===== config.mk =====
export PLATFORM = asap7
export DESIGN_NAME = muldiv_unit
export DESIGN_NICKNAME = d
export VERILOG_FILES = /design/src/rtl/muldiv_pkg.sv /design/src/rtl/muldiv_step.sv /design/src/rtl/muldiv_unit.sv
export SDC_FILE = /design/constraint.sdc
export NUM_CORES = 1
export LEC_CHECK = 0
export BUFFER_PORTS_ARGS = -buffer_cell BUFx2_ASAP7_75t_R
export CELL_PAD_IN_SITES_DETAIL_PLACEMENT = 1
export CELL_PAD_IN_SITES_GLOBAL_PLACEMENT = 2
export CORE_MARGIN = 2.5
export CORE_UTILIZATION = 36
export CORNER = TC
export DETAILED_ROUTE_END_ITERATION = 10
export PLACE_DENSITY = 0.84
export SLEW_MARGIN = 20
export SYNTH_ARGS = -nofsm -noshare
export SYNTH_HDL_FRONTEND = slang
export SYNTH_HIERARCHICAL = 1
export SYNTH_MINIMUM_KEEP_SIZE = 0
export SYNTH_SLANG_ARGS = --single-unit

===== constraint.sdc =====
# times in ps, capacitances in fF
create_clock -name clk -period 580 [get_ports clk]
set_input_delay 29 -clock clk [delete_from_list [all_inputs] [get_ports clk]]
set_output_delay 29 -clock clk [all_outputs]
set_load 1 [all_outputs]

===== src/rtl/muldiv_pkg.sv =====
// muldiv_pkg: shared constants for the iterative multiply/divide unit.
//   - op encodings (OP_MUL, OP_DIVU, OP_REMU; 2'b11 executes as MUL)
//   - FSM state constants (ST_IDLE, ST_RUN, ST_DONE)
//   - ITER: iterations per operation, DIV0_QUOT: quotient for divide by zero
//   - op_is_div(): true for the two division flavours
package muldiv_pkg;

  localparam int WIDTH_DEF = 16;
  localparam int ITER      = WIDTH_DEF;

  localparam logic [WIDTH_DEF-1:0] DIV0_QUOT = '1;

  localparam logic [1:0] OP_MUL  = 2'b00;
  localparam logic [1:0] OP_DIVU = 2'b01;
  localparam logic [1:0] OP_REMU = 2'b10;

  typedef logic [1:0] state_t;
  localparam state_t ST_IDLE = 2'd0;
  localparam state_t ST_RUN  = 2'd1;
  localparam state_t ST_DONE = 2'd2;

  function automatic logic op_is_div(input logic [1:0] op);
    return (op == OP_DIVU) || (op == OP_REMU);
  endfunction

endpackage


===== src/rtl/muldiv_step.sv =====
// muldiv_step: combinational single-iteration datapath, MSB first.
//   is_div_i : 1 = restoring-division step, 0 = shift-add multiply step
//   md_i     : multiplicand (MUL) or divisor (DIV)
//   sh_i     : multiplier (MUL) or dividend-in/quotient-out shift register (DIV)
//   acc_i    : product accumulator (MUL) or partial remainder in low bits (DIV)
//   acc_o    : next accumulator
//   sh_o     : next shift register
module muldiv_step
  import muldiv_pkg::*;
#(
  parameter int WIDTH = 16
) (
  input  logic               is_div_i,
  input  logic [WIDTH-1:0]   md_i,
  input  logic [WIDTH-1:0]   sh_i,
  input  logic [2*WIDTH-1:0] acc_i,
  output logic [2*WIDTH-1:0] acc_o,
  output logic [WIDTH-1:0]   sh_o
);

  logic [WIDTH:0] trial;
  logic [WIDTH:0] rem_n;
  logic           qbit;

  always_comb begin
    // Bring the next dividend bit into the partial remainder; WIDTH+1 bits
    // so the trial value can exceed the divisor without overflowing.
    trial = {acc_i[WIDTH-1:0], sh_i[WIDTH-1]};
    qbit  = (trial >= {1'b0, md_i});
    rem_n = qbit ? (trial - {1'b0, md_i}) : trial;
    if (is_div_i) begin
      // A zero divisor always "fits", giving an all-ones quotient and the
      // dividend as remainder with no special casing.
      acc_o = {{(WIDTH-1){1'b0}}, rem_n};
      sh_o  = {sh_i[WIDTH-2:0], qbit};
    end else begin
      acc_o = (acc_i << 1) + (sh_i[WIDTH-1] ? {{WIDTH{1'b0}}, md_i} : '0);
      sh_o  = sh_i << 1;
    end
  end

endmodule


===== src/rtl/muldiv_unit.sv =====
// muldiv_unit: iterative 16-bit MUL / DIVU / REMU with register-file write-back.
//   clk, rst            : clock, synchronous active-high reset
//   start_i             : issue request, sampled only while idle
//   op_i, op_a_i,op_b_i : operation and unsigned operands
//   dest_i              : destination register
//   busy_o              : operation in flight (RUN or DONE)
//   done_o, wb_we_o     : one-cycle result-valid pulse
//   wb_data_o, wb_addr_o: result and destination, held until the next result
//   dbg_state_o         : current FSM state
//
// Handshake: a request is accepted on a rising edge where start_i=1 and
// busy_o=0; the issuer must hold request fields stable only for that edge.
// There is no back-pressure on the result: done_o/wb_we_o pulse once and
// the consumer must take the write-back in that cycle.
module muldiv_unit
  import muldiv_pkg::*;
#(
  parameter int WIDTH  = 16,
  parameter int ADDR_W = 3
) (
  input  logic              clk,
  input  logic              rst,
  input  logic              start_i,
  input  logic [1:0]        op_i,
  input  logic [WIDTH-1:0]  op_a_i,
  input  logic [WIDTH-1:0]  op_b_i,
  input  logic [ADDR_W-1:0] dest_i,
  output logic              busy_o,
  output logic              done_o,
  output logic [WIDTH-1:0]  wb_data_o,
  output logic [ADDR_W-1:0] wb_addr_o,
  output logic              wb_we_o,
  output logic [1:0]        dbg_state_o
);

  localparam int CNT_W = $clog2(WIDTH);

  state_t              state_q, state_d;
  logic [CNT_W-1:0]    cnt_q, cnt_d;
  logic [1:0]          op_q, op_d;
  logic [WIDTH-1:0]    md_q, md_d;
  logic [WIDTH-1:0]    sh_q, sh_d;
  logic [2*WIDTH-1:0]  acc_q, acc_d;
  logic [ADDR_W-1:0]   dest_q, dest_d;
  logic                done_q, done_d;
  logic [WIDTH-1:0]    wb_data_q, wb_data_d;
  logic [ADDR_W-1:0]   wb_addr_q, wb_addr_d;

  logic [2*WIDTH-1:0]  acc_n;
  logic [WIDTH-1:0]    sh_n;
  logic                last_iter;

  muldiv_step #(.WIDTH(WIDTH)) u_step (
    .is_div_i (op_is_div(op_q)),
    .md_i     (md_q),
    .sh_i     (sh_q),
    .acc_i    (acc_q),
    .acc_o    (acc_n),
    .sh_o     (sh_n)
  );

  assign last_iter = (cnt_q == CNT_W'(WIDTH - 1));

  always_comb begin
    state_d   = state_q;
    cnt_d     = cnt_q;
    op_d      = op_q;
    md_d      = md_q;
    sh_d      = sh_q;
    acc_d     = acc_q;
    dest_d    = dest_q;
    done_d    = 1'b0;
    wb_data_d = wb_data_q;
    wb_addr_d = wb_addr_q;
    case (state_q)
      ST_IDLE: begin
        if (start_i) begin
          op_d    = op_i;
          md_d    = op_b_i;
          sh_d    = op_a_i;
          acc_d   = '0;
          cnt_d   = '0;
          dest_d  = dest_i;
          state_d = ST_RUN;
        end
      end
      ST_RUN: begin
        acc_d = acc_n;
        sh_d  = sh_n;
        cnt_d = cnt_q + CNT_W'(1);
        if (last_iter) begin
          // Result is taken from the final step's outputs so it lands in
          // the write-back register on the same edge as the last iteration.
          state_d   = ST_DONE;
          done_d    = 1'b1;
          wb_data_d = (op_q == OP_DIVU) ? sh_n : acc_n[WIDTH-1:0];
          wb_addr_d = dest_q;
        end
      end
      ST_DONE: state_d = ST_IDLE;
      default: state_d = ST_IDLE;
    endcase
  end

  always_ff @(posedge clk) begin
    if (rst) begin
      state_q   <= ST_IDLE;
      cnt_q     <= '0;
      op_q      <= OP_MUL;
      md_q      <= '0;
      sh_q      <= '0;
      acc_q     <= '0;
      dest_q    <= '0;
      done_q    <= 1'b0;
      wb_data_q <= '0;
      wb_addr_q <= '0;
    end else begin
      state_q   <= state_d;
      cnt_q     <= cnt_d;
      op_q      <= op_d;
      md_q      <= md_d;
      sh_q      <= sh_d;
      acc_q     <= acc_d;
      dest_q    <= dest_d;
      done_q    <= done_d;
      wb_data_q <= wb_data_d;
      wb_addr_q <= wb_addr_d;
    end
  end

  assign busy_o      = (state_q != ST_IDLE);
  assign done_o      = done_q;
  assign wb_we_o     = done_q;
  assign wb_data_o   = wb_data_q;
  assign wb_addr_o   = wb_addr_q;
  assign dbg_state_o = state_q;

endmodule


== After elaboration in Yosys (flattened, before gate mapping) ==
Cells that the tools add are included.

* Order comparisons: 1
* Shift-type cells: 0
* Add/subtract/negate cells: 3
* Bitwise gates (word level): 1
* Divide/modulo/power cells: 0
* Eq/ne operators: 6
* Reductions and logical operators: 9
* Multiply operators: 0
* Multiplexer cells: 15

{| class="wikitable"
|+ Operators by type and width
! cell !! count
|-
| 16-bit two-way mux || 6
|-
| 16-bit one-hot mux with 2 select lines || 2
|-
| 17-bit by 16-bit >= comparator with 1-bit output || 1
|-
| 16-bit adder || 1
|-
| 16-bit subtractor || 1
|-
| 4-bit one-hot mux with 2 select lines || 1
|-
| 2-bit AND reduction || 4
|-
| 4-bit by 1-bit adder with 4-bit output (second input constant) || 1
|-
| 2-bit by 1-bit == test with 1-bit output (second input constant) || 2
|-
| 4-bit == test (second input constant) || 1
|-
| 2-bit two-way mux || 2
|-
| 4-bit two-way mux || 1
|-
| 2-bit inequality test (second input constant) || 2
|-
| 2-bit one-hot mux with 2 select lines || 1
|-
| 2-bit nonzero test || 2
|-
| 2-bit == test (second input constant) || 1
|-
| 2-bit zero test || 1
|-
| 1-bit two-way mux || 2
|-
| 2-bit OR reduction || 1
|-
| 1-bit logical OR || 1
|-
| 1-bit inverter || 1
|}

* Bits of input ports: 40
* Bits in registers: 79
* Memories kept: 0
* Memory bits (read-only): 0
* Latch bits: 0
* Logic and storage cells: 45
* RAM bits: 0

== Depth between registers and ports, before layout ==
Gate-level depths: netlist of run 1.

* Depth after elaboration: 4
* Gate-level depth with buffers: 17
* Depth with buffers taken out: 14

== Cells and area by module ==
Netlist of run 1, hierarchy kept.

{| class="wikitable"
|+ Modules (own cells, without submodules)
! module !! cells each !! area an instance (um^2) !! seq. area each (um^2) !! times used
|-
| muldiv_unit || 494 || 61.134 || 27.702 || 1
|-
| muldiv_step || 518 || 55.287 || 0.000 || 1
|}

== Least setup slack after synthesis of run 1 ==
OpenSTA, ideal clock, no wires.

* Kind: reg2reg
* Start: reg sh_q[15]
* End: reg, netlist name acc_q[17]
* Arrival time: 563.7 ps
* Stages on the path, launching flop included: 18
* Required time: 574.6 ps
* Clock period less this slack: 569.1 ps
* Slack: 10.9 ps
* Setup time: 5.4 ps
* Path buffers: 4
* Path through: DFFHQNx1 -> INVx1 -> BUFx6f -> BUFx2 -> BUFx2 -> BUFx2 -> NAND2x1 -> FAx1 -> OA221x2 -> AO221x1 -> OA31x2 -> OA21x2 -> AO221x1 -> AOI221x1 -> XNOR2x2 -> AND2x4 -> AO32x1 -> AND2x2

{| class="wikitable"
|+ RTL lines
! element !! RTL line !! text
|-
| from (decl) || muldiv_unit.sv:42 || <nowiki>logic [WIDTH-1:0] sh_q, sh_d;</nowiki>
|-
| from (signal assigned) || muldiv_unit.sv:111 || <nowiki>sh_q <= '0;</nowiki>
|-
| from (signal assigned) || muldiv_unit.sv:122 || <nowiki>sh_q <= sh_d;</nowiki>
|}

== Final worst setup path of run 1 ==
* Start: reg sh_q[15]
* End: reg wb_data_q[15], in the netlist wb_data_o[15]

* Longest elaborated chain between the ends: 4
* Elaborated cells between the ends (all ways): 7
* Classes of those cells: add/sub: 2; order compare: 1; mux: 4

{| class="wikitable"
|+ RTL lines
! element !! RTL line !! text
|-
| 16-bit two-way mux (tied with other cells) || muldiv_step.sv:37 || <nowiki>acc_o = (acc_i << 1) + (sh_i[WIDTH-1] ? {{WIDTH{1'b0}}, md_i} : '0);</nowiki>
|-
| 16-bit adder / 16-bit two-way mux (equally long branches) || muldiv_step.sv:37, muldiv_step.sv:30 ||
|-
| 16-bit two-way mux * || muldiv_step.sv:31 || <nowiki>if (is_div_i) begin</nowiki>
|-
| net acc_n[15] || muldiv_unit.sv:49 || <nowiki>logic [2*WIDTH-1:0] acc_n;</nowiki>
|-
| 16-bit two-way mux * || muldiv_unit.sv:96 || <nowiki>wb_data_d = (op_q == OP_DIVU) ? sh_n : acc_n[WIDTH-1:0];</nowiki>
|-
| to (signal assigned) || muldiv_unit.sv:126 || <nowiki>wb_data_q <= wb_data_d;</nowiki>
|-
| to (decl) || muldiv_unit.sv:46 || <nowiki>logic [WIDTH-1:0] wb_data_q, wb_data_d;</nowiki>
|}

The timed path passes the listed nets; every way through them passes the cells marked *.
A chain may end at the register's enable or synchronous reset.

==> results.toml, run 1 <==
[clock_network]
clkSinkCount = 79
postCtsSetupBuffers = 0
clkSlewWorstSetupHoldPaths_ps = 26
cts_buffers = 9
clk_latency_ps = 68
htree_levels = 3
cts_root_buf = "BUFx4"
cts_tree = "done"
cts_hold_buf = 22
post_cts_resized = 0
cts_buffer_depth = 2

[drt]
ant_nets = 0
via_per_inst = 7.463
routedLengthm2_um = 974
drc_errors = 0
drtPass1Iterations = 4
vias = 7306
route.m4.wl_um = 157
top_layer = "M5"
wl_m3_um = 1141
drt-total-wl_um = 2324
wl_per_cell_um = 2.374
drtIter0Drc = 140

[timing]
hold_violations = 0
setup_viol = 0
drv_slew = 0
fmax_ghz = 1.937
setup_tns_ps = 0
rsz0062_at_grt = "false"
fin_skew_ps = 7.035
worst_pin_slew_ps = 214.1
min_period_ps = 516.3
relSlewSlack_pct = 33.08
period_share_pct = 89.01

[final_layout]
areaGrowthSynthToFinish_pct = 4.725
fin_cells = 979
nets = 897
fillers = 1685
drive_gt1_share_pct = 44.00
diodes = 0

[floorplan]
die_y_um = 21.46
die_x_um = 21.46
num_io_pins = 64
start_util_pct = 36.67
core_area_um2 = 265.9
die_area_um2 = 460.4
rows = 60

[power]
vdd_ir_drop_max_v = 0.002301
p_sw_share_pct = 32.94
power_frac_seq_pct = 36.3
clkPwrFrac_pct = 25.6
power.switching_uw = 160.2
report.power.total_uw = 486.4
leakagePower_uw = 0.09609
intPower_uw = 326.1
pwr_density_cell_nw_per_um2 = 4763
p_comb_share_pct = 38.1

[flow_run]
cap_violations = 0

[placed_design]
dp_cells = 941
port_buffers = 63
dp_hpwl_um = 1725
gp_congestion = 0.5440

[worst_setup_path]
path_class = "flop to flop"
cp-end-kind = "flop"
critPathArrivalTime_ps = 578
crit_fanout = 13
startpoint_type = "flop"
required_ps = 642

[synthesis]
syn_nets = 888
syn_avg_cell_area_um2 = 0.1153
netlist_area_um2 = 97.51
yosysWarnings = 33
syn_inst = 846

[status]
status = "completed"

[global_route]
grt_max_degree = 73
overflow = 0
grt_pass1_vias = 6738
grt_pass1_wl_um = 3598
track_usage_pct = 5.993

[worst_hold_path]
hp-class = "input pin to flop"
==> cells in the final DEF (no fill, tap or decap), drive strengths merged <==
cell type,n
XNOR2,46
AO211,3
NOR2,9
OAI21,9
AO221,10
AOI211,1
AND2,62
OR2,23
OR3,38
OA221,2
AOI22,3
AO21,56
OA211,69
NAND2,61
DFFHQN,79
OA31,5
XOR2,13
AND4,11
AOI21,5
AO22,1
FA,2
NAND3,4
AO222,1
AND3,41
OA33,1
MAJ,14
AO32,22
AO31,5
INV,118
OA21,20
BUF,105
OAI22,4
AND5,4
OA22,2
OR4,8
OR5,2
==> cell type report <==
type / instances / area, um^2 / share of cell area, %
Timing Repair Buffer: 92 / 6.794 / 6.653
Multi-Input combinational cell: 557 / 61.54 / 60.27
Sequential cell: 79 / 23.04 / 22.56
Clock buffer: 13 / 1.837 / 1.799
Inverter: 116 / 5.190 / 5.083
Clock inverter: 2 / 0.2187 / 0.2142
Tap cell: 120 / 3.499 / 3.427
==> power groups by stage <==
stage / Sequential, uW / Combinational, uW / Clock, uW
floorplan: 183 / 172 / 0
global placement: 183 / 181 / 0
detailed placement: 183 / 182 / 0
CTS: 177 / 185 / 127
global route: 177 / 194 / 132
finish: 176 / 185 / 125
==> worst max-delay path: stages (launching register included) <==
cell      delay, ps
DFFHQNx1         61
INVx2            31
AND3x1           28
INVx1            15
FAx1             38
OA221x2          47
AO221x1          36
OA31x2           32
OA21x2           29
AO21x1           34
OR4x1            40
OA211x2          39
AND3x1           23
AO21x1           24
OA211x2          32
==> state kept, by name (all words and copies together) (netlist names), 3 cells and up <==
signal     cells
wb_data_o     16
cnt_q          4
md_q          16
wb_addr_o      3
dest_q         3
sh_q          16
acc_q         16
==> path summary, 6_finish.rpt <==
path,start,end,slack [ps],cells after the start
min,op_a_i[7],sh_q[7],3,4
max reg2reg,sh_q[15],wb_data_o[15],64,14
max,sh_q[15],wb_data_o[15],64,14
min reg2reg,cnt_q[3],dbg_state_o[0],71,2
==> per-layer routing <==
layer | global-route usage, % | vias to the layer above
M6 | 0 | 0
M1 | - | 2883
M4 | 1.600 | 52
M2 | 13.98 | 4089
M7 | 0 | -
M3 | 12.08 | 282
M5 | 1.295 | 0
==> metrics by stage <==
stage	worst slack, ps	cell area, um^2	hold slack (ps)	utilization, %
floorplan	41.01	97.51	48.40	-
global placement	78.42	98.39	62.40	37.00
detailed placement	75.17	98.39	61.60	37.00
CTS	68.91	102.0	0.2045	38.37
global route	48.76	102.1	0.09551	38.40
finish	63.73	102.1	2.693	38.40
Power figures use the tool's default switching activity.
==> run 2: changes to the inputs <==
--- a/config.mk
+++ b/config.mk
@@ -5,14 +5,15 @@
 export SDC_FILE = /design/constraint.sdc
 export NUM_CORES = 1
 export LEC_CHECK = 0
+export ABC_AREA = 1
 export BUFFER_PORTS_ARGS = -buffer_cell BUFx2_ASAP7_75t_R
 export CELL_PAD_IN_SITES_DETAIL_PLACEMENT = 1
 export CELL_PAD_IN_SITES_GLOBAL_PLACEMENT = 2
 export CORE_MARGIN = 2.5
-export CORE_UTILIZATION = 36
+export CORE_UTILIZATION = 35
 export CORNER = TC
 export DETAILED_ROUTE_END_ITERATION = 10
-export PLACE_DENSITY = 0.84
+export PLACE_DENSITY = 0.83
 export SLEW_MARGIN = 20
 export SYNTH_ARGS = -nofsm -noshare
 export SYNTH_HDL_FRONTEND = slang
==> run 2 against run 1 <==
  * Combinational power shrank 8%
  * Power down 3.8%
  * First-iteration DRC count down 44%
  * Clock skew rose by 0.11 ps
  * Critical path depth grew 2
  * Register-to-register slack better by 52 ps
  * Global-route usage is 0.33 points lower
  * Count of clock-buffer cells in the layout shrank 3
  * Setup slack improved by 52 ps
  * Sequential power barely moved
  * Non-clock buffer count increased by 22
  * Critical path type unchanged
==> results.toml, run 2 <==
[status]
status = "completed"

[timing]
min_period_ps = 464.6
setup_viol = 0
period_share_pct = 80.11
worst_pin_slew_ps = 235.0
postLayoutSetupSlackWorst_ps = 115.4
hold_violations = 0
relSlewSlack_pct = 26.57
rsz0062_at_grt = "false"
fmax_ghz = 2.152
setup_tns_ps = 0
fin_skew_ps = 7.144
drv_slew = 0

[final_layout]
final_common_cell = "INVx1"
areaGrowthSynthToFinish_pct = 7.971
fin_cells = 1175
layout_common_cells = "194 x INVx1, 153 x NAND2x1, 112 x NOR2x1"
nets = 1084
fillers = 2005
regArea_um2 = 23.04
diodes = 0
drive_gt1_share_pct = 23.02
multi_input_area_um2 = 68.77

[global_route]
grt_pass1_vias = 7163
grt_max_degree = 40
overflow = 0
track_usage_pct = 5.663
grt_pass1_wl_um = 3702

[worst_setup_path]
crit_fanout = 18
reg2reg_slack_ps = 115
worstReg2RegEnd = "wb_data_o[13]"
path_class = "flop to flop"
critPathArrivalTime_ps = 520
crit_end = "wb_data_o[13]"
crit_path_start = "acc_q[0]"
rr_startpoint = "acc_q[0]"
rr_worst_depth = 16
startpoint_type = "flop"
required_ps = 635
cp-end-kind = "flop"

[clock_network]
clkSinkCount = 79
clkSlewWorstSetupHoldPaths_ps = 35
htree_levels = 3
post_cts_resized = 0
cts_buffer_depth = 2
postCtsSetupBuffers = 0
cts_tree = "done"
cts_root_buf = "BUFx4"
clk_latency_ps = 70
cts_buffers = 9

[power]
pwr_density_cell_nw_per_um2 = 4045
vdd_ir_drop_max_v = 0.001353
leakagePower_uw = 0.1011

[placed_design]
port_buffers = 63
dp_cells = 1113
gp_congestion = 0.5221
dp_slack_ps = 113.7
dp_hpwl_um = 1853

[synthesis]
yosysWarnings = 33
netlist_area_um2 = 107.2
syn_nets = 1028
syn_avg_cell_area_um2 = 0.1087
syn_inst = 986

[worst_hold_path]
holdPathStages = 5
hp-class = "input pin to flop"

[drt]
wl_per_cell_um = 2.003
drt-total-wl_um = 2353
vias = 7462
via_per_inst = 6.351
drc_errors = 0
route.m4.wl_um = 94
wl_m3_um = 1114
drtIter0Drc = 79
drtPass1Iterations = 2
routedLengthm2_um = 1096
ant_nets = 0

[floorplan]
core_area_um2 = 301.4
num_io_pins = 64
die_y_um = 22.50
rows = 64
die_x_um = 22.50
die_area_um2 = 506.2
start_util_pct = 35.56

[flow_run]
cap_violations = 0
-- run 2: final cells by class --
cell class,instances,share of cell area (%)
clock buffer,10,1.172
multi-input combinational,638,59.43
timing repair buffer,114,7.308
tap,128,3.225
clock inverter,6,1.298
sequential,79,19.91
inverter,200,7.660
-- run 2: worst min-delay path by stage --
stage,startpoint,endpoint,slack (ps)
final,dest_i[2],dest_q[2],6
after global routing,op_b_i[12],md_q[12],3
after CTS,dest_i[2],dest_q[2],4
after detailed placement,dest_i[1],dest_q[1],53
after global placement,dest_i[1],dest_q[1],53
after floorplan,dest_i[0],dest_q[0],34
-- run 2: critical path, cell delays in order, from the launching register on --
cell and delay [ps]:
DFFHQNx1 52, INVx1 35, INVx1 43, FAx1 45, INVx1 18, NOR2x1 15
OAI21x1 18, OAI21x1 28, AOI211x1 22, BUFx3 46, AOI21x1 24, OAI21x1 18
NAND2x1 21, NAND2x1 14, NAND2x1 19, NOR2x1 17, NOR2x2 14
-- run 2: routing by layer --
layer / vias up / global-route usage [%] / share of wire, %
M4: 40 / 1.069 / 4.0
M6: 0 / 0 / 0
M3: 194 / 11.24 / 47
M7: - / 0 / 0
M1: 3121 / - / -
M2: 4107 / 13.82 / 47
M5: 0 / 1.149 / 2.0
-- run 2: report_power, final --
part | internal [uW] | leakage [uW] | total, uW | switching (uW)
logic | 60.0 | 0.0810 | 171 | 111
registers | 170 | 0.0176 | 173 | 3.27
clock network | 52.6 | 0.00262 | 124 | 71.6
total | 283 | 0.101 | 468 | 185
-- run 2: timing repair --
action	in CTS	in global routing
hold endpoints to repair	37	0
endpoints found under the setup margin	0	0
hold buffers	46	0
-- run 2: metrics by stage --
stage | instance area [um^2] | utilization [%] | hold slack, ps | power (uW)
final | 115.7 | 38.39 | 6.035 | 468.0
after global routing | 115.7 | 38.39 | 2.910 | 486.2
after CTS | 115.7 | 38.39 | 4.340 | 472.9
after detailed placement | 109.5 | 36.33 | 53.02 | 346.8
after global placement | 109.5 | 36.33 | 53.48 | 345.6
after floorplan | 107.2 | - | 33.69 | 335.5
